## src/rtl/protocore_pkg.sv

```systemverilog
// ============================================================================
// protocore_pkg: shared widths, defaults and the fetch FIFO entry type. Rev 1.0
// ============================================================================
`default_nettype none

package protocore_pkg;

   localparam int ADDR_W          = 8;
   localparam int INSTR_W_DEFAULT = 16;
   localparam int FETCH_DEPTH     = 2;

   typedef struct packed {
      logic [INSTR_W_DEFAULT-1:0] instr;
      logic [ADDR_W-1:0]          pc;
   } fetch_entry_t;

endpackage

`default_nettype wire

```

## src/rtl/fetch_unit_if.sv

```systemverilog
// ============================================================================
// fetch_unit_if: PC, instruction-memory, decode and redirect signals. Rev 1.0
// ============================================================================
`default_nettype none

interface fetch_unit_if
   import protocore_pkg::*;
#(
   parameter int INSTR_W = INSTR_W_DEFAULT
) ();

   logic [ADDR_W-1:0]  pc_addr;
   logic               pc_en;
   logic               pc_overwrite;
   logic [ADDR_W-1:0]  pc_overwrite_data;
   logic               imem_en;
   logic [ADDR_W-1:0]  imem_addr;
   logic [INSTR_W-1:0] imem_rdata;
   logic               dec_valid;
   logic               dec_ready;
   logic [INSTR_W-1:0] dec_instr;
   logic [ADDR_W-1:0]  dec_pc;
   logic               redirect_valid;
   logic [ADDR_W-1:0]  redirect_addr;

   modport master (
      input  pc_addr, imem_rdata, dec_ready, redirect_valid, redirect_addr,
      output pc_en, pc_overwrite, pc_overwrite_data, imem_en, imem_addr,
             dec_valid, dec_instr, dec_pc
   );

   modport slave (
      output pc_addr, imem_rdata, dec_ready, redirect_valid, redirect_addr,
      input  pc_en, pc_overwrite, pc_overwrite_data, imem_en, imem_addr,
             dec_valid, dec_instr, dec_pc
   );

endinterface

`default_nettype wire

```

## src/rtl/fetch_fifo.sv

```systemverilog
// ============================================================================
// fetch_fifo: DEPTH-entry synchronous FIFO; flush wins over push. Rev 1.0
// ============================================================================
`default_nettype none

module fetch_fifo
   import protocore_pkg::*;
#(
   parameter int  DEPTH = FETCH_DEPTH,
   parameter type T     = fetch_entry_t
) (
   input  logic                   clk,
   input  logic                   rst,
   input  logic                   push_i,
   input  logic                   pop_i,
   input  logic                   flush_i,
   input  T                       data_i,
   output T                       head_o,
   output logic [$clog2(DEPTH):0] count_o
);

   localparam int PTR_W = $clog2(DEPTH);

   T                 mem_q [DEPTH];
   logic [PTR_W-1:0] wr_ptr_q, wr_ptr_d;
   logic [PTR_W-1:0] rd_ptr_q, rd_ptr_d;
   logic [PTR_W:0]   count_q, count_d;

   always_comb begin
      wr_ptr_d = wr_ptr_q;
      rd_ptr_d = rd_ptr_q;
      count_d  = count_q;
      if (flush_i) begin
         wr_ptr_d = '0;
         rd_ptr_d = '0;
         count_d  = '0;
      end else begin
         if (push_i) wr_ptr_d = wr_ptr_q + PTR_W'(1);
         if (pop_i)  rd_ptr_d = rd_ptr_q + PTR_W'(1);
         count_d = count_q + (PTR_W+1)'(push_i) - (PTR_W+1)'(pop_i);
      end
   end

   always_ff @(posedge clk or posedge rst) begin
      if (rst) begin
         wr_ptr_q <= '0;
         rd_ptr_q <= '0;
         count_q  <= '0;
      end else begin
         wr_ptr_q <= wr_ptr_d;
         rd_ptr_q <= rd_ptr_d;
         count_q  <= count_d;
      end
   end

   // Storage is left unreset; it is only observed through a non-zero count.
   always_ff @(posedge clk) begin
      if (push_i && !flush_i) mem_q[wr_ptr_q] <= data_i;
   end

   assign head_o  = mem_q[rd_ptr_q];
   assign count_o = count_q;

endmodule

`default_nettype wire

```

## src/rtl/fetch_unit.sv

```systemverilog
// ============================================================================
// fetch_unit: credit-based instruction fetch feeding decode. FETCH_STALL_CNT_EN
// adds the stall_cnt port. Rev 1.0
// ============================================================================
`default_nettype none

module fetch_unit
   import protocore_pkg::*;
#(
   parameter int INSTR_W = INSTR_W_DEFAULT,
   parameter int DEPTH   = FETCH_DEPTH
) (
   input  logic         clk,
   input  logic         rst,
   fetch_unit_if.master bus
`ifdef FETCH_STALL_CNT_EN
   ,
   output logic [15:0]  stall_cnt
`endif
);

   localparam int CNT_W = $clog2(DEPTH) + 1;

   typedef struct packed {
      logic [INSTR_W-1:0] instr;
      logic [ADDR_W-1:0]  pc;
   } entry_t;

   logic              inflight_q, inflight_d;
   logic              drop_q, drop_d;
   logic [ADDR_W-1:0] addr_q, addr_d;
   logic [CNT_W-1:0]  count;
   logic [CNT_W:0]    credit;
   logic              resp, empty, pop, fifo_push, fifo_pop, issue, valid;
   entry_t            resp_entry, head, dec_entry;

   always_comb begin
      resp             = inflight_q & ~drop_q;
      empty            = (count == '0);
      resp_entry.instr = bus.imem_rdata;
      resp_entry.pc    = addr_q;
      // An empty FIFO forwards the returning word straight to decode.
      dec_entry        = empty ? resp_entry : head;
      valid            = ~rst & (~empty | resp);
      pop              = valid & bus.dec_ready & ~bus.redirect_valid;
      fifo_pop         = pop & ~empty;
      fifo_push        = resp & ~(pop & empty);

      credit = {1'b0, count} + (CNT_W+1)'(inflight_q) - (CNT_W+1)'(pop);
      issue  = ~rst & ~bus.redirect_valid & (credit < (CNT_W+1)'(DEPTH));

      inflight_d = issue;
      drop_d     = bus.redirect_valid & inflight_q;
      addr_d     = issue ? bus.pc_addr : addr_q;

      bus.pc_en             = issue;
      bus.imem_en           = issue;
      bus.imem_addr         = rst ? '0 : bus.pc_addr;
      bus.pc_overwrite      = ~rst & bus.redirect_valid;
      bus.pc_overwrite_data = (~rst & bus.redirect_valid) ? bus.redirect_addr : '0;
      bus.dec_valid         = valid;
      bus.dec_instr         = valid ? dec_entry.instr : '0;
      bus.dec_pc            = valid ? dec_entry.pc    : '0;
   end

   always_ff @(posedge clk or posedge rst) begin
      if (rst) begin
         inflight_q <= 1'b0;
         drop_q     <= 1'b0;
         addr_q     <= '0;
      end else begin
         inflight_q <= inflight_d;
         drop_q     <= drop_d;
         addr_q     <= addr_d;
      end
   end

   fetch_fifo #(
      .DEPTH (DEPTH),
      .T     (entry_t)
   ) u_fifo (
      .clk     (clk),
      .rst     (rst),
      .push_i  (fifo_push),
      .pop_i   (fifo_pop),
      .flush_i (bus.redirect_valid),
      .data_i  (resp_entry),
      .head_o  (head),
      .count_o (count)
   );

`ifdef FETCH_STALL_CNT_EN
   logic [15:0] stall_cnt_q, stall_cnt_d;

   always_comb begin
      stall_cnt_d = stall_cnt_q;
      if (bus.dec_ready && !valid && (stall_cnt_q != 16'hFFFF))
         stall_cnt_d = stall_cnt_q + 16'd1;
   end

   always_ff @(posedge clk or posedge rst) begin
      if (rst) stall_cnt_q <= '0;
      else     stall_cnt_q <= stall_cnt_d;
   end

   assign stall_cnt = stall_cnt_q;
`endif

endmodule

`default_nettype wire

```

## src/flat_wrapper.sv

```systemverilog
// flat-port wrapper written by rule: the top's interface ports become plain ports
module fetch_unit_flat import protocore_pkg::*;
#(
   parameter int INSTR_W = INSTR_W_DEFAULT,
   parameter int DEPTH   = FETCH_DEPTH
)
  (clk, rst, bus_pc_addr, bus_imem_rdata, bus_dec_ready, bus_redirect_valid, bus_redirect_addr, bus_pc_en, bus_pc_overwrite, bus_pc_overwrite_data, bus_imem_en, bus_imem_addr, bus_dec_valid, bus_dec_instr, bus_dec_pc);
  fetch_unit_if #(.INSTR_W(INSTR_W)) bus_i ();
  input  logic clk;
  input  logic rst;
  input wire logic [$bits(bus_i.pc_addr)-1:0] bus_pc_addr;
  input wire logic [$bits(bus_i.imem_rdata)-1:0] bus_imem_rdata;
  input wire logic [$bits(bus_i.dec_ready)-1:0] bus_dec_ready;
  input wire logic [$bits(bus_i.redirect_valid)-1:0] bus_redirect_valid;
  input wire logic [$bits(bus_i.redirect_addr)-1:0] bus_redirect_addr;
  output wire logic [$bits(bus_i.pc_en)-1:0] bus_pc_en;
  output wire logic [$bits(bus_i.pc_overwrite)-1:0] bus_pc_overwrite;
  output wire logic [$bits(bus_i.pc_overwrite_data)-1:0] bus_pc_overwrite_data;
  output wire logic [$bits(bus_i.imem_en)-1:0] bus_imem_en;
  output wire logic [$bits(bus_i.imem_addr)-1:0] bus_imem_addr;
  output wire logic [$bits(bus_i.dec_valid)-1:0] bus_dec_valid;
  output wire logic [$bits(bus_i.dec_instr)-1:0] bus_dec_instr;
  output wire logic [$bits(bus_i.dec_pc)-1:0] bus_dec_pc;
  assign bus_i.pc_addr = bus_pc_addr;
  assign bus_i.imem_rdata = bus_imem_rdata;
  assign bus_i.dec_ready = bus_dec_ready;
  assign bus_i.redirect_valid = bus_redirect_valid;
  assign bus_i.redirect_addr = bus_redirect_addr;
  assign bus_pc_en = bus_i.pc_en;
  assign bus_pc_overwrite = bus_i.pc_overwrite;
  assign bus_pc_overwrite_data = bus_i.pc_overwrite_data;
  assign bus_imem_en = bus_i.imem_en;
  assign bus_imem_addr = bus_i.imem_addr;
  assign bus_dec_valid = bus_i.dec_valid;
  assign bus_dec_instr = bus_i.dec_instr;
  assign bus_dec_pc = bus_i.dec_pc;
  fetch_unit #(.INSTR_W(INSTR_W), .DEPTH(DEPTH)) u_core (.clk(clk), .rst(rst), .bus(bus_i));
endmodule
```

## config.mk

```make
export PLATFORM = ihp-sg13g2
export DESIGN_NAME = fetch_unit_flat
export DESIGN_NICKNAME = d
export VERILOG_FILES = /design/src/rtl/protocore_pkg.sv /design/src/rtl/fetch_unit_if.sv /design/src/rtl/fetch_fifo.sv /design/src/rtl/fetch_unit.sv /design/src/flat_wrapper.sv
export SDC_FILE = /design/constraint.sdc
export NUM_CORES = 1
export LEC_CHECK = 0
export ABC_CLOCK_PERIOD_IN_PS = 1800
export BUFFER_PORTS_ARGS = -buffer_cell sg13g2_buf_2
export CAP_MARGIN = 20
export CORE_UTILIZATION = 55
export DETAILED_ROUTE_END_ITERATION = 10
export PLACE_DENSITY = 0.9
export SLEW_MARGIN = 20
export SYNTH_ARGS = -nofsm -noshare
export SYNTH_HDL_FRONTEND = slang
export SYNTH_SLANG_ARGS = --single-unit
export TNS_END_PERCENT = 1
```

## constraint.sdc

```tcl
create_clock -name clk -period 1.8 [get_ports clk]
set_input_delay 0.36 -clock clk [delete_from_list [all_inputs] [get_ports clk]]
set_output_delay 0.36 -clock clk [all_outputs]
set_load 0.01 [all_outputs]
```

## ihp-sg13g2_excerpts/config.mk

```make
# Excerpt of ihp-sg13g2/config.mk
# A value set with ?= is a default, which the design's own settings replace.
export DONT_USE_CELLS += \
sg13g2_lgcp_1 \
sg13g2_sighold \
sg13g2_slgcp_1 \
sg13g2_dfrbp_2
export IO_PLACER_V ?= Metal2
export IO_PLACER_H ?= Metal3
export CORE_MARGIN ?= 17.5
export PLACE_DENSITY ?= 0.65
export MIN_ROUTING_LAYER    ?= Metal2
export MAX_ROUTING_LAYER    ?= Metal5
```

## ihp-sg13g2_excerpts/tech.lef

```lef
# Excerpt of ihp-sg13g2/lef/sg13g2_tech.lef
LAYER Metal1
  TYPE ROUTING ;
  DIRECTION HORIZONTAL ;
  PITCH 0.42 ;
  WIDTH 0.16 ;
END Metal1
LAYER Metal2
  TYPE ROUTING ;
  DIRECTION VERTICAL ;
  PITCH 0.48 ;
  WIDTH 0.20 ;
END Metal2
LAYER Metal3
  TYPE ROUTING ;
  DIRECTION HORIZONTAL ;
  PITCH 0.42 ;
  WIDTH 0.20 ;
END Metal3
LAYER Metal4
  TYPE ROUTING ;
  DIRECTION VERTICAL ;
  PITCH 0.48 ;
  WIDTH 0.20 ;
END Metal4
LAYER Metal5
  TYPE ROUTING ;
  DIRECTION HORIZONTAL ;
  PITCH 0.42 ;
  WIDTH 0.20 ;
END Metal5
# Excerpt of ihp-sg13g2/lef/sg13g2_stdcell.lef
SITE CoreSite
  CLASS CORE ;
  SIZE 0.48 BY 3.78 ;
END CoreSite
```

## ihp-sg13g2_excerpts/setRC.tcl

```tcl
# Excerpt of ihp-sg13g2/setRC.tcl
# kohm/um and pF/um, for estimates until the routed wires are extracted.
set_layer_rc -layer Metal2 -resistance 2.53519E-03 -capacitance 1.69121E-04
set_layer_rc -layer Metal3 -resistance 1.54329E-03 -capacitance 1.82832E-04
set_layer_rc -layer Metal4 -resistance 6.31424E-04 -capacitance 1.66454E-04
set_layer_rc -layer Metal5 -resistance 6.84051E-04 -capacitance 8.57431E-05
set_wire_rc -signal -resistance 2.07259E-03 -capacitance 1.73072E-04
set_wire_rc -clock -resistance 2.48603E-03 -capacitance 1.44812E-04
```

## ihp-sg13g2_excerpts/cells.lib

```liberty
/* Excerpt of the cell library that the flow read, with its values unchanged. Cells: for some kinds
   of gate, the type with the most instances after synthesis of the first run. It also covers part
   of the worst setup path after layout of the first run. Some of that path's arcs have their delay
   table, with only the index points near the path's slews and loads. Other cells, attributes and
   tables are omitted. */
/* ihp-sg13g2/lib/sg13g2_stdcell_typ_1p20V_25C.lib */
library (sg13g2_stdcell_typ_1p20V_25C) {
  delay_model : table_lookup;
  capacitive_load_unit (1,pf);
  leakage_power_unit : "1pW";
  time_unit : "1ns";
  voltage_unit : "1V";
  input_threshold_pct_fall : 50;
  input_threshold_pct_rise : 50;
  nom_temperature : 25;
  nom_voltage : 1.2;
  output_threshold_pct_fall : 50;
  output_threshold_pct_rise : 50;
  slew_lower_threshold_pct_fall : 20;
  slew_lower_threshold_pct_rise : 20;
  slew_upper_threshold_pct_fall : 80;
  slew_upper_threshold_pct_rise : 80;
  operating_conditions (sg13g2_stdcell_typ_1p20V_25C) {
    process : 1;
    temperature : 25;
    voltage : 1.2;
  }
  lu_table_template (TIMING_DELAY_7x7ds1) {
    variable_1 : input_net_transition;
    variable_2 : total_output_net_capacitance;
  }
  cell (sg13g2_buf_1) {
    area : 7.2576;
    cell_leakage_power : 110.317;
    pin (X) {
      direction : "output";
      function : "A";
      max_capacitance : 0.3;
      timing () {
        related_pin : "A";
        timing_sense : positive_unate;
        timing_type : combinational;
        cell_rise (TIMING_DELAY_7x7ds1) {
          index_1 ("0.0966, 0.174, 0.3294");
          index_2 ("0.0234, 0.039");
          values ( \
            "0.149228, 0.192875", \
            "0.170779, 0.214343", \
            "0.202704, 0.246186" \
          );
        }
      }
    }
    pin (A) {
      direction : "input";
      capacitance : 0.00226339;
    }
  }
  cell (sg13g2_buf_2) {
    area : 9.072;
    pin (X) {
      direction : "output";
      function : "A";
      max_capacitance : 0.6;
      timing () {
        related_pin : "A";
        timing_sense : positive_unate;
        timing_type : combinational;
        cell_rise (TIMING_DELAY_7x7ds1) {
          index_1 ("0.0186, 0.0966, 0.174");
          index_2 ("0.001, 0.0468");
          values ( \
            "0.0560683, 0.126202", \
            "0.0935084, 0.164723", \
            "0.117733, 0.190429" \
          );
        }
        cell_fall (TIMING_DELAY_7x7ds1) {
          index_1 ("0.0186, 0.0966");
          index_2 ("0.001, 0.0468");
          values ( \
            "0.0610477, 0.122568", \
            "0.0973287, 0.160149" \
          );
        }
      }
    }
    pin (A) {
      direction : "input";
      capacitance : 0.00261926;
    }
  }
  cell (sg13g2_dfrbpq_1) {
    area : 48.9888;
    cell_leakage_power : 510.516;
    pin (Q) {
      direction : "output";
      function : "IQ";
      max_capacitance : 0.3;
    }
    pin (CLK) {
      direction : "input";
      capacitance : 0.00276968;
    }
    pin (D) {
      direction : "input";
      capacitance : 0.00141962;
    }
    pin (RESET_B) {
      direction : "input";
      capacitance : 0.00508666;
    }
    ff (IQ,IQN) {
      clear : "RESET_B'";
      clocked_on : "CLK";
      next_state : "D";
    }
  }
  cell (sg13g2_dfrbpq_2) {
    area : 50.8032;
    pin (Q) {
      direction : "output";
      function : "IQ";
      max_capacitance : 0.6;
      timing () {
        related_pin : "CLK";
        timing_sense : non_unate;
        timing_type : rising_edge;
        cell_fall (TIMING_DELAY_7x7ds1) {
          index_1 ("0.0186, 0.0966, 0.174");
          index_2 ("0.001, 0.0468");
          values ( \
            "0.166796, 0.229169", \
            "0.204373, 0.266674", \
            "0.229688, 0.291984" \
          );
        }
      }
    }
    pin (CLK) {
      direction : "input";
      capacitance : 0.00277906;
    }
    pin (D) {
      direction : "input";
      capacitance : 0.00142328;
    }
    pin (RESET_B) {
      direction : "input";
      capacitance : 0.00513072;
    }
    ff (IQ,IQN) {
      clear : "RESET_B'";
      clocked_on : "CLK";
      next_state : "D";
    }
  }
  cell (sg13g2_mux2_1) {
    area : 18.144;
    cell_leakage_power : 246.339;
    pin (X) {
      direction : "output";
      function : "(!S*A0)+(S*A1)";
      max_capacitance : 0.3;
    }
    pin (A0) {
      direction : "input";
      capacitance : 0.00278055;
    }
    pin (A1) {
      direction : "input";
      capacitance : 0.00288461;
    }
    pin (S) {
      direction : "input";
      capacitance : 0.00505031;
    }
  }
  cell (sg13g2_nor2_1) {
    area : 7.2576;
    cell_leakage_power : 82.9235;
    pin (Y) {
      direction : "output";
      function : "!(A+B)";
      max_capacitance : 0.3;
    }
    pin (A) {
      direction : "input";
      capacitance : 0.00304068;
    }
    pin (B) {
      direction : "input";
      capacitance : 0.00291906;
    }
  }
  cell (sg13g2_nor3_1) {
    area : 9.072;
    pin (Y) {
      direction : "output";
      function : "!(A+B+C)";
      max_capacitance : 0.3;
      timing () {
        related_pin : "A";
        timing_sense : negative_unate;
        timing_type : combinational;
        cell_fall (TIMING_DELAY_7x7ds1) {
          index_1 ("0.0186, 0.0966, 0.174");
          index_2 ("0.001, 0.0234, 0.039");
          values ( \
            "0.0278029, 0.0786997, 0.112268", \
            "0.0590057, 0.125673, 0.161481", \
            "0.0774816, 0.161785, 0.203353" \
          );
        }
      }
    }
    pin (A) {
      direction : "input";
      capacitance : 0.00301098;
    }
    pin (B) {
      direction : "input";
      capacitance : 0.00302226;
    }
    pin (C) {
      direction : "input";
      capacitance : 0.00289876;
    }
  }
  cell (sg13g2_o21ai_1) {
    area : 9.072;
    pin (Y) {
      direction : "output";
      function : "!((A1+A2)*B1)";
      max_capacitance : 0.3;
      timing () {
        related_pin : "A1";
        timing_sense : negative_unate;
        timing_type : combinational;
        cell_rise (TIMING_DELAY_7x7ds1) {
          index_1 ("0.0186, 0.0966, 0.174");
          index_2 ("0.001, 0.0234");
          values ( \
            "0.0668415, 0.223627", \
            "0.0953483, 0.256032", \
            "0.113884, 0.283765" \
          );
        }
      }
    }
    pin (A1) {
      direction : "input";
      capacitance : 0.00337155;
    }
    pin (A2) {
      direction : "input";
      capacitance : 0.0033406;
    }
    pin (B1) {
      direction : "input";
      capacitance : 0.00320963;
    }
  }
  cell (sg13g2_or2_2) {
    area : 10.8864;
    pin (X) {
      direction : "output";
      function : "(A+B)";
      max_capacitance : 0.6;
      timing () {
        related_pin : "A";
        timing_sense : positive_unate;
        timing_type : combinational;
        cell_fall (TIMING_DELAY_7x7ds1) {
          index_1 ("0.0186, 0.0966");
          index_2 ("0.001, 0.0468, 0.078");
          values ( \
            "0.120569, 0.199018, 0.236608", \
            "0.151225, 0.230196, 0.268125" \
          );
        }
      }
    }
    pin (A) {
      direction : "input";
      capacitance : 0.00245609;
    }
    pin (B) {
      direction : "input";
      capacitance : 0.00228363;
    }
  }
}
```

# [After elaboration in Yosys (flattened, before gate mapping)]
# Memories as Yosys holds them, arrays and structs flattened.
# Cells that the tools add are included.
[classes] n_eq_ne=0 n_lt_le_gt_ge=1 add_sub_neg=6 n_bitwise=17 multipliers=0 n_reduce_logical=5 div=0 shift=0 mux=12
[op_table] operator="$mux 24" n=1
[op_table] operator="$mux 8" n=3
[op_table] operator="$mux 16" n=1
[op_table] operator="$and 1x1->1" n=11
[op_table] operator="$mux 1" n=6
[op_table] operator="$not 1->1" n=5
[op_table] operator="$reduce_bool 2->1" n=2
[op_table] operator="$add 2x1->3" n=1
[op_table] operator="$lt 3x2->1 const B" n=1
[op_table] operator="$sub 3x1->3" n=1
[op_table] operator="$add 1x1->1 const B" n=2
[op_table] operator="$add 2x1->2" n=1
[op_table] operator="$logic_not 2->1" n=1
[op_table] operator="$mux 2" n=1
[op_table] operator="$sub 2x1->2" n=1
[op_table] operator="$logic_and 1x1->1" n=1
[op_table] operator="$logic_not 1->1" n=1
[op_table] operator="$or 1x1->1" n=1
[totals] reg_bits=14 latchBits=0 word_cells=48 memories=1 romBits=0 ramBits=48
[mem_list] name="u_core.u_fifo.mem_q" depth=2 word_bits=24 rd=1 rd_clocked_by_memory_dff=0 wr=1 line_no="fetch_fifo.sv:24" source="T mem_q [DEPTH];"

# [Logic depth before layout (Yosys ltp)]
# Gate-level depths: netlist of the first run.
[depth] word_depth=12 ltp_mapped=8 mapped_depth_nobuf=4

# [By module]
# Synthesis of the first run repeated with hierarchy kept, for this count alone.
[hier_totals] hier_cells=285 area_unflattened_um2=5797.0
[by_module_without_submodules] module="fetch_fifo" n_inst=1 area_each_um2=4165.8 cells_each=150 seq_area_each_um2=2547.4
[by_module_without_submodules] module="fetch_unit" n_inst=1 area_each_um2=1631.1 cells_each=135 seq_area_each_um2=489.9

# [Worst setup path before layout of the first run]
# OpenSTA, ideal clock, no wires.
[synth_timing] path_type="input -> output" from="input port rst" to="output port bus_dec_instr[0]" path_slack_ps=329 arrival_time_ps=1111 required_time_ps=1440 cell_stages=5 path_cell_list="inv_1 o21ai_1 buf_1 buf_1 nor3_1"
[synth_between] elab_chain_cells=3
[synth_lines] element="start: declaration" line_no="flat_wrapper.sv:10" source="input logic rst;"
[synth_lines] element="$not 1->1" line_no="fetch_unit.sv:44" source="valid = ~rst & (~empty | resp);"
[synth_lines] element="$and 1x1->1" line_no="fetch_unit.sv:44"
[synth_lines] element="$mux 16" line_no="fetch_unit.sv:62" source="bus.dec_instr = valid ? dec_entry.instr : '0;"
[synth_lines] element="end: declaration" line_no="flat_wrapper.sv:22" source="output wire logic [$bits(bus_i.dec_instr)-1:0] bus_dec_instr;"
# No other way between the ends.

# [Final worst setup path of the first run]
[layout_timing] from="register u_core.u_fifo.count_q[1] (netlist: u_core.u_fifo.count_o[1])" to="output port bus_dec_pc[6]"
[layout_between] elab_chain_cells=5 elab_cells_between_ends=6 cone_classes="mux (2); bitwise (3); reduce/logical (1)"
[layout_lines] element="start: declaration" line_no="fetch_fifo.sv:27" source="logic [PTR_W:0] count_q, count_d;"
[layout_lines] element="start signal: assignment" line_no="fetch_fifo.sv:52" source="count_q <= count_d;"
[layout_lines] element="$logic_not 2->1 *" line_no="fetch_unit.sv:39" source="empty = (count == '0);"
[layout_lines] element="$not 1->1" line_no="fetch_unit.sv:44"
[layout_lines] element="$or 1x1->1" line_no="fetch_unit.sv:44"
[layout_lines] element="$and 1x1->1" line_no="fetch_unit.sv:44"
[layout_lines] element="$mux 8 *" line_no="fetch_unit.sv:63" source="bus.dec_pc = valid ? dec_entry.pc : '0;"
[layout_lines] element="end: declaration" line_no="flat_wrapper.sv:23" source="output wire logic [$bits(bus_i.dec_pc)-1:0] bus_dec_pc;"
# Every way passes the cells marked *; elsewhere a longest branch is shown, timed or not.

# [Use of the excerpt's cells after synthesis of the first run]
[synth_cell_usage] cell_type="mux2_1" n=80 total_area_um2=1451.5
[synth_cell_usage] cell_type="dfrbpq_1" n=62 total_area_um2=3037.3
[synth_cell_usage] cell_type="nor2_1" n=54 total_area_um2=391.9
[synth_cell_usage] cell_type="nor3_1" n=24 total_area_um2=217.7
[synth_cell_usage] cell_type="buf_1" n=14 total_area_um2=101.6
[synth_cell_usage] cell_type="o21ai_1" n=4 total_area_um2=36.3
[synth_cell_usage] cell_type="types not in the excerpt (17)" n=49 total_area_um2=589.7
[synth_cell_usage] cell_type="all cells" n=287 total_area_um2=5826.0

# [Worst setup path after layout of the first run, arc by arc]
# Loads are pin plus wire capacitance. Wire resistance can move a delay away from a plain table lookup.
[layout_launch] path_type="register -> output" launch_clock_arrival_ns=0.3260
[layout_path_arcs] cell_type="dfrbpq_2" arc="CLK to Q" edges="rise to fall" wire_delay_in_ns=0.0000 input_slew_ns=0.0301 output_load_pF=0.0383 cell_delay_ns=0.2226
[layout_path_arcs] cell_type="or2_2" arc="A to X" edges="fall to fall" wire_delay_in_ns=0.0005 input_slew_ns=0.0713 output_load_pF=0.0163 cell_delay_ns=0.1675
[layout_path_arcs] cell_type="o21ai_1" arc="A1 to Y" edges="fall to rise" wire_delay_in_ns=0.0001 input_slew_ns=0.0512 output_load_pF=0.0097 cell_delay_ns=0.1399
[layout_path_arcs] cell_type="buf_1" arc="A to X" edges="rise to rise" wire_delay_in_ns=0.0001 input_slew_ns=0.1285 output_load_pF=0.0274 cell_delay_ns=0.1689
[layout_path_arcs] cell_type="buf_2" arc="A to X" edges="rise to rise" wire_delay_in_ns=0.0005 input_slew_ns=0.1179 output_load_pF=0.0312 cell_delay_ns=0.1472
[layout_path_arcs] cell_type="nor3_1" arc="A to Y" edges="rise to fall" wire_delay_in_ns=0.0003 input_slew_ns=0.0746 output_load_pF=0.0051 cell_delay_ns=0.0616
[layout_path_arcs] cell_type="buf_2" arc="A to X" edges="fall to fall" wire_delay_in_ns=0.0000 input_slew_ns=0.0409 output_load_pF=0.0172 cell_delay_ns=0.0932
[layout_path_end] arrival_time_ns=1.3287 required_time_ns=1.4400 path_slack_ns=0.1113

==> flow_summary.ini, run 1 <==
[layout]
final_nets = 478
multi_input_area_sq_um = 2470
drive_gt1_frac = 0.244
diodes = 0
area_growth_pct = 24.3
finish.instance_area_sq_um = 7240
register_area_sq_um = 3040
fillers = 427

[drt]
num_vias = 2420
dr.first_iter.drc_count = 126
drtAntennaViolNets = 0
wire_per_inst_um = 24.2
metal3_length_um = 4560
wl_metal2_um = 5870
routed_wl_um = 10700
drc_errors = 0
drt-vias-per-instance = 5.48
firstDrtPassIters = 4
route.metal4.wl_um = 257

[logic_synthesis]
synth_flop_cell = dfrbpq_1
synth_top_area_frac = 0.521
netlist_area_sq_um = 5830
seq_area_frac_synth = 0.521
synth_area_leaders = dfrbpq_1, mux2_1, nor2_1, nor3_1, buf_8
synth_most_common_cell = mux2_1
ys_top_cells_by_count = mux2_1, dfrbpq_1, nor2_1
avgSynthCellArea_sq_um = 20.3
yosysTopAreaCell = dfrbpq_1
yosysWarningCount = 1
synth_cells = 287
ys_ff_latch = 62
synthDistinctLibCells = 23

[sta]
drv_fanout = 1
tightest_slew_ns = 0.263
finalHoldViolCount = 0
min_period_ns = 1.69
fin_ws_ns = 0.111
min_period_over_period = 0.938
skew_ns = 0.00342
drv_slew = 0
worst_slew_margin_rel = 0.895
fmax_mhz = 592
setup_viol = 0

[pwr]
power_leakage_nw = 231
pwr-share-comb = 0.145
p_clk_frac = 0.252
power_frac_seq = 0.603
peakVddDrop_mv = 2.93
p_sw_mw = 0.732
power_density_nw_per_um2 = 568
p_int_mw = 3.38
switching_share = 0.178

[cts]
root_buffer = buf_4
clock_latency_ns = 0.33
clk_pin_slew_ns = 0.03
cts.sinks = 62
cts_buffers = 17
cts_hold_buf = 0
cts_buffer_depth = 2
cts_max_level = 4
tritoncts = built

[status]
status = finished, violations left
failed_checks = fanout limit

[setup_path]
r2r_end = u_core.u_fifo.mem_q[0][21]
required_ns = 1.44
critPathLaunchType = flip-flop
r2r_start = u_core.u_fifo.count_o[1]
rrSetupSlack_ns = 0.30
critPathKind = reg -> out
worstRegToRegCells = 6
crit_path_max_fanout = 8
arrival_ns = 1.33
end_kind = output pin

[floorplanning]
start_util = 0.580
num_rows = 26
io-pin-count = 80
dieArea_sq_um = 19000
dieHeight_um = 138
tap_cells = 0
fp.dieW_um = 138
core_sq_um = 10000

[placement]
dp_hpwl_um = 8400
pre_cts_ws_ns = 0.150
place_congestion = 0.596
place_area_sq_um = 6790
port_buffers = 79

[hold_path]
min_to = u_core.u_fifo.rd_ptr_q
hp-class = in -> reg
hp-start = bus_redirect_valid
whs_path_depth = 2

[global_route]
grt_max_degree = 17
grt_pass1_wl_um = 16900
grt_pass1_vias = 2582
gr-total-overflow = 0
grt_usage = 0.0795
antenna_found_initial = 0

[job]
drv_cap = 0
-- power groups by stage --
stage | registers [mW] | logic [mW] | clock network, mW
final | 2.48 | 0.596 | 1.04
after global routing | 2.51 | 0.659 | 1.12
after detailed placement | 2.50 | 0.583 | 0
after CTS | 2.48 | 0.592 | 1.06
after floorplan | 2.44 | 0.460 | 0
after global placement | 2.48 | 0.559 | 0
-- critical path: stages (launching register included) --
cell and delay (ns):
dfrbpq_2 0.22, or2_2 0.17, o21ai_1 0.14, buf_1 0.17
buf_2 0.15, nor3_1 0.06, buf_2 0.09
-- cells by family (layout without fill, tap and decap cells) --
family,after synthesis,after routing,share of synthesized area
simple gates,106,106,0.152
buf+inv,26,134,0.0542
xor+xnor,3,3,0.00747
mux,80,80,0.249
compound gates,9,9,0.0149
other cells,1,48,0.00125
flops,62,62,0.521
-- layer usage --
layer   track usage  up-vias  part of all wire
Metal1            -     1290                 -
Metal2        0.209     1069              0.55
Metal3        0.120       61              0.43
Metal4            0        0             0.024
Metal5            0        -                 0
-- state kept, by name, summed over array words and instances, names as in the netlist --
name,flops
u_core.drop_q,1
u_core.u_fifo.wr_ptr_q,1
u_core.u_fifo.rd_ptr_q,1
u_core.u_fifo.count_o,2
u_core.u_fifo.mem_q,48
u_core.inflight_q,1
u_core.addr_q,8
-- cell type report --
type	count	area share
Clock buffer	17	0.0541
Multi-Input combinational cell	198	0.341
Clock inverter	2	0.00150
Tie cell	48	0.0481
Sequential cell	62	0.420
Inverter	5	0.00376
Timing Repair Buffer	110	0.132
-- cell usage in the layout, fill, tap and decap left out, types with 2 or more instances in the layout --
cell type  count
nor3_1        24
o21ai_1        4
and2_1         9
nor2_1        53
nor2b_1       10
tiehi         48
xnor2_1        3
buf_2         86
inv_1          7
a21oi_1        4
buf_1         24
nand2b_1       2
mux2_1        80
buf_8         16
dfrbpq_1      61
-- worst max-delay path by stage --
stage	slack, ns	end	depth (start not counted)	start
floorplan	0.33	bus_dec_instr[0]	5	rst
global placement	0.22	u_core.u_fifo.mem_q[0][19]	6	rst
detailed placement	0.15	u_core.u_fifo.mem_q[0][21]	6	rst
CTS	0.02	bus_dec_pc[7]	6	u_core.u_fifo.count_o[1]
global route	-0.004	bus_dec_instr[2]	6	u_core.inflight_q
finish	0.11	bus_dec_pc[6]	6	u_core.u_fifo.count_o[1]
-- repair_timing --
action / in CTS / in global routing
setup endpoints to repair: 16 / 16
setup buffers: 1 / 4
resized for setup: 2 / 3
pin swaps: 1 / 0
-- through the flow --
| step | std cells | TNS, ns | hold slack, ns | total power, mW | util |
|---|---|---|---|---|---|
| 6_report | 442 | 0 | 0.210 | 4.11 | 0.721 |
| 2_1_floorplan | 334 | 0 | 0.270 | 2.90 | - |
| 5_1_grt | 442 | -0.00381 | 0.191 | 4.29 | 0.721 |
| 3_5_place_dp | 418 | 0 | 0.288 | 3.08 | 0.676 |
| 3_3_place_gp | 418 | 0 | 0.283 | 3.04 | 0.676 |
| 4_1_cts | 438 | 0 | 0.199 | 4.13 | 0.717 |
Note: power is estimated with default switching activity, not from simulation.
==> run 2, diff against run 1 <==
--- a/config.mk
+++ b/config.mk
@@ -14,5 +14,6 @@
 export SLEW_MARGIN = 20
 export SYNTH_ARGS = -nofsm -noshare
 export SYNTH_HDL_FRONTEND = slang
+export SYNTH_HIERARCHICAL = 1
 export SYNTH_SLANG_ARGS = --single-unit
 export TNS_END_PERCENT = 1
==> flow_summary.ini, run 2 <==
[floorplanning]
core_sq_um = 10000
io-pin-count = 80
start_util = 0.577
dieArea_sq_um = 19000
fp.dieW_um = 138
num_rows = 26
dieHeight_um = 138
tap_cells = 0

[placement]
dp_hpwl_um = 8570
place_area_sq_um = 6840
port_buffers = 79
place_congestion = 0.584

[cts]
cts_max_level = 4
clk_pin_slew_ns = 0.03
cts.sinks = 62
cts_buffers = 17
clock_latency_ns = 0.33
root_buffer = buf_4
cts_buffer_depth = 2
tritoncts = built

[logic_synthesis]
synth_area_leaders = dfrbpq_1, mux2_1, nand2_1, a21oi_1, nor2b_1
yosysTopAreaCell = dfrbpq_1
synthMuxAreaShare = 0.255
seq_area_frac_synth = 0.524
ys_top_cells_by_count = mux2_1, dfrbpq_1, nand2_1
synth_flop_cell = dfrbpq_1
synth_top_area_frac = 0.524
synthDistinctLibCells = 27
synth_most_common_cell = mux2_1
netlist_area_sq_um = 5800
yosys.area_share.simple = 0.115
synth-xor-area-share = 0.0100
yosysWarningCount = 5
ys_ff_latch = 62
synth_comb_area_leader = multiplexers
synth_compound_area_frac = 0.0463
synth_cells = 285
avgSynthCellArea_sq_um = 20.3

[layout]
finish.instance_area_sq_um = 7270
largest_register_ffs = 48
area_growth_pct = 25.4
final_nets = 477
regMostFlops = u_core/u_fifo/mem_q
layout_commonest_cell = buf_2
drive_gt1_frac = 0.261
diodes = 0
layout_common_cells = buf_2, mux2_1, dfrbpq_1, nand2_1, tiehi

[status]
status = finished, violations left
failed_checks = fanout limit

[global_route]
gr-total-overflow = 0
grt_pass1_vias = 2588
antenna_found_initial = 0
grt_usage = 0.0813
grt_pass1_wl_um = 17300
grt_max_degree = 17

[setup_path]
required_ns = 1.44
end_kind = output pin
arrival_ns = 1.30
crit_path_max_fanout = 7
critPathKind = reg -> out
critPathLaunchType = flip-flop

[drt]
firstDrtPassIters = 4
wl_metal2_um = 6080
drc_errors = 0
drtAntennaViolNets = 0
drt-vias-per-instance = 5.44
route.metal4.wl_um = 186
dr.first_iter.drc_count = 137
routed_wl_um = 10900
wire_per_inst_um = 24.6
num_vias = 2397
metal3_length_um = 4600

[sta]
min_period_over_period = 0.921
min_period_ns = 1.66
fmax_mhz = 603
drv_slew = 0
rsz0062_at_grt = false
skew_ns = 0.00215
tightest_slew_ns = 0.388
setup_viol = 0
worst_slew_margin_rel = 0.845
finalHoldViolCount = 0
tns_ns = 0
drv_fanout = 1

[hold_path]
hp-class = in -> reg

[pwr]
power_density_nw_per_um2 = 574
power_leakage_nw = 227
peakVddDrop_mv = 6.65

[job]
drv_cap = 0
==> run 2: per-layer routing <==
layer   up-vias  share of wire  GRT usage
Metal1     1275              -          -
Metal2     1089           0.56      0.219
Metal3       33           0.42      0.119
Metal4        0          0.017          0
Metal5        -              0          0
==> run 2: area by class of cell <==
type	instances	area, sq um
repair buffers	109	965
fillers	444	2780
multi-input cells	197	2470
flip-flops and latches	62	3040
clock buffers	17	392
inverters	6	38.1
tie cells	48	348
clock inverters	2	10.9
==> run 2: kinds of logic after synthesis <==
kind of cell | Yosys count
and+or+nand+nor | 83
muxes | 81
DFF | 62
AOI/OAI and AO/OA | 29
buffers and inverters | 25
xor gates and xnor gates | 4
other | 1
==> run 2: power by group <==
part,internal (mW),switching [mW]
Combinational,0.379,0.249
Clock,0.671,0.374
Sequential,2.36,0.143
==> run 2: metrics by stage <==
| step | power, mW | hold slack (ns) | setup WS (ns) | utilization | instances |
|---|---|---|---|---|---|
| 3_3_place_gp | 3.10 | 0.296 | 0.289 | 0.681 | 420 |
| 5_1_grt | 4.35 | 0.207 | 0.0212 | 0.723 | 441 |
| 4_1_cts | 4.19 | 0.221 | 0.0266 | 0.722 | 441 |
| 3_5_place_dp | 3.13 | 0.311 | 0.273 | 0.681 | 420 |
| 6_report | 4.17 | 0.232 | 0.142 | 0.723 | 441 |
| 2_1_floorplan | 2.93 | 0.279 | 0.412 | - | 332 |
==> run 2: critical path, cell delays in order, from the launching register on <==
cell	delay (ns)
dfrbpq_1	0.29
buf_1	0.26
mux2_1	0.21
nand2_1	0.04
a21oi_1	0.08
buf_2	0.10
==> run 2: what timing repair did <==
item / 4_1_cts / 5_1_grt
endpoints found under the setup margin: 8 / 8
resized for setup: 0 / 5
setup buffers: 2 / 0
hold buffers: 0 / 0
pin swaps: 1 / 0
==> run 2: path summary, 6_finish.rpt <==
kind                                        endpoint  slack [ns]                      from  depth (start not counted)
max                                 bus_dec_instr[0]        0.14    u_core/u_fifo/rd_ptr_q                          5
min                                 u_core/addr_q[2]        0.23            bus_pc_addr[2]                          2
max reg2reg                u_core/u_fifo/mem_q[0][8]        0.24  u_core/u_fifo/count_o[0]                         10
min reg2reg                            u_core/drop_q        0.32         u_core/inflight_q                          1
max in group asynchronous           u_core/addr_q[0]        0.99                       rst                          4
min in group asynchronous   u_core/u_fifo/count_o[0]        0.38                       rst                          2
==> run 3, diff against run 2 <==
--- a/config.mk
+++ b/config.mk
@@ -8,9 +8,11 @@
 export ABC_CLOCK_PERIOD_IN_PS = 1800
 export BUFFER_PORTS_ARGS = -buffer_cell sg13g2_buf_2
 export CAP_MARGIN = 20
-export CORE_UTILIZATION = 55
+export CELL_PAD_IN_SITES_DETAIL_PLACEMENT = 0
+export CELL_PAD_IN_SITES_GLOBAL_PLACEMENT = 1
+export CORE_UTILIZATION = 44
 export DETAILED_ROUTE_END_ITERATION = 10
-export PLACE_DENSITY = 0.9
+export PLACE_DENSITY = 0.89
 export SLEW_MARGIN = 20
 export SYNTH_ARGS = -nofsm -noshare
 export SYNTH_HDL_FRONTEND = slang
==> flow_summary.ini, run 3 (synthesis results as in run 2) <==
[global_route]
grt_use_metal4 = 0
grt_usage = 0.0704
metal2_usage = 0.176
busiest_layer = Metal2
grt_pass1_vias = 2543
antenna_found_initial = 0
gr-total-overflow = 0
grt_max_degree = 17
grt_pass1_wl_um = 17200
grt_use_metal3 = 0.112

[cts]
tritoncts = built
cts_buffers = 17
clk_pin_slew_ns = 0.03
root_buffer = buf_4
cts_setup_buffers = 0
cts.sinks = 62
cts_max_level = 4
cts_buffer_depth = 2
clock_latency_ns = 0.33

[hold_path]
hp-class = in -> reg
hp-start = bus_redirect_valid

[floorplanning]
tap_cells = 0
num_rows = 29
dieArea_sq_um = 22400
core_sq_um = 12500
fp.dieW_um = 150
io-pin-count = 80
dieHeight_um = 150
start_util = 0.463

[drt]
wl_metal2_um = 5920
routed_wl_um = 10900
route.metal4.wl_um = 110
wire_per_inst_um = 25.0
num_vias = 2307
drtAntennaViolNets = 0
drt-vias-per-instance = 5.28
dr.first_iter.drc_count = 122
firstDrtPassIters = 4
drc_errors = 0
metal3_length_um = 4920

[layout]
layout_common_cells = buf_2, mux2_1, dfrbpq_1, nand2_1, tiehi
final_core_util = 0.576
regMostFlops = u_core/u_fifo/mem_q
finish.instance_area_sq_um = 7210
drive_gt1_frac = 0.247
final_nets = 473
largest_register_ffs = 48
diodes = 0
layout_commonest_cell = buf_2
area_growth_pct = 24.4

[setup_path]
startpoint = u_core/u_fifo/count_o[0]
crit_path_max_fanout = 8
crit_path_end = bus_dec_pc[7]
required_ns = 1.44
critPathKind = reg -> out
worstRegToRegCells = 6
r2r_start = u_core/u_fifo/count_o[0]
end_kind = output pin
r2r_end = u_core/u_fifo/mem_q[1][16]
arrival_ns = 1.34
critPathLaunchType = flip-flop
rrSetupSlack_ns = 0.33

[sta]
setup_viol = 0
tns_ns = 0
drv_fanout = 1
skew_ns = 0.00238
fmax_mhz = 590
fin_ws_ns = 0.105
tightest_slew_ns = 0.398
drv_slew = 0
finalHoldViolCount = 0
worst_slew_margin_rel = 0.841
min_period_over_period = 0.942
min_period_ns = 1.70
rsz0062_at_grt = true

[pwr]
total_power_mw = 4.17
power_leakage_nw = 378
power_density_nw_per_um2 = 577
peakVddDrop_mv = 8.37

[status]
failed_checks = fanout limit
status = finished, violations left

[placement]
port_buffers = 79
place_area_sq_um = 6810
dp_hpwl_um = 8560
place_congestion = 0.580
pre_cts_ws_ns = 0.200

[job]
drv_cap = 0
## run 3: cell types whose count changed in the layout (fill, tap and decap cells not counted)
cell and change:
or2_2 -1, buf_2 -5, a21o_2 +1, buf_1 +3, buf_4 -2, or2_1 +1
a21o_1 -1
## run 3: final cells by class
class | instances | area, sq um
fillers | 661 | 5310
flip-flops and latches | 62 | 3040
multi-input cells | 197 | 2470
repair buffers | 105 | 913
clock buffers | 17 | 392
tie cells | 48 | 348
inverters | 6 | 38.1
clock inverters | 2 | 10.9
## run 3: metal layers
metal / vias up / share of wire
Metal1: 1273 / -
Metal4: 0 / 0.010
Metal2: 1013 / 0.54
Metal3: 21 / 0.45
Metal5: - / 0
## run 3: how the worst min path moves through the flow
stage	slack (ns)	endpoint	cells after the start
global route	0.18	u_core/drop_q	2
finish	0.20	u_core/drop_q	2
global placement	0.30	u_core/drop_q	1
CTS	0.19	u_core/drop_q	2
detailed placement	0.30	u_core/drop_q	1
floorplan	0.28	u_core/drop_q	1
## run 3: where the power goes
group / internal [mW] / switching [mW]
clock network: 0.671 / 0.376
registers: 2.36 / 0.144
logic: 0.372 / 0.247
total: 3.40 / 0.766
## run 3: worst max-delay path, cell delays in order (launching register included)
cell,delay [ns]
dfrbpq_1,0.23
nor2_2,0.18
buf_1,0.23
nand2_1,0.09
a21oi_1,0.14
buf_2,0.13
## run 3: metrics by stage
step / std cells / hold slack [ns]
detailed placement: 418 / 0.300
global route: 437 / 0.176
global placement: 418 / 0.301
finish: 437 / 0.198
floorplan: 332 / 0.279
CTS: 437 / 0.188
## run 3: repair_timing
action,CTS,global route
hold buffers,0,0
endpoints found under the setup margin,0,23
hold endpoints to repair,0,0
resized for setup,0,3
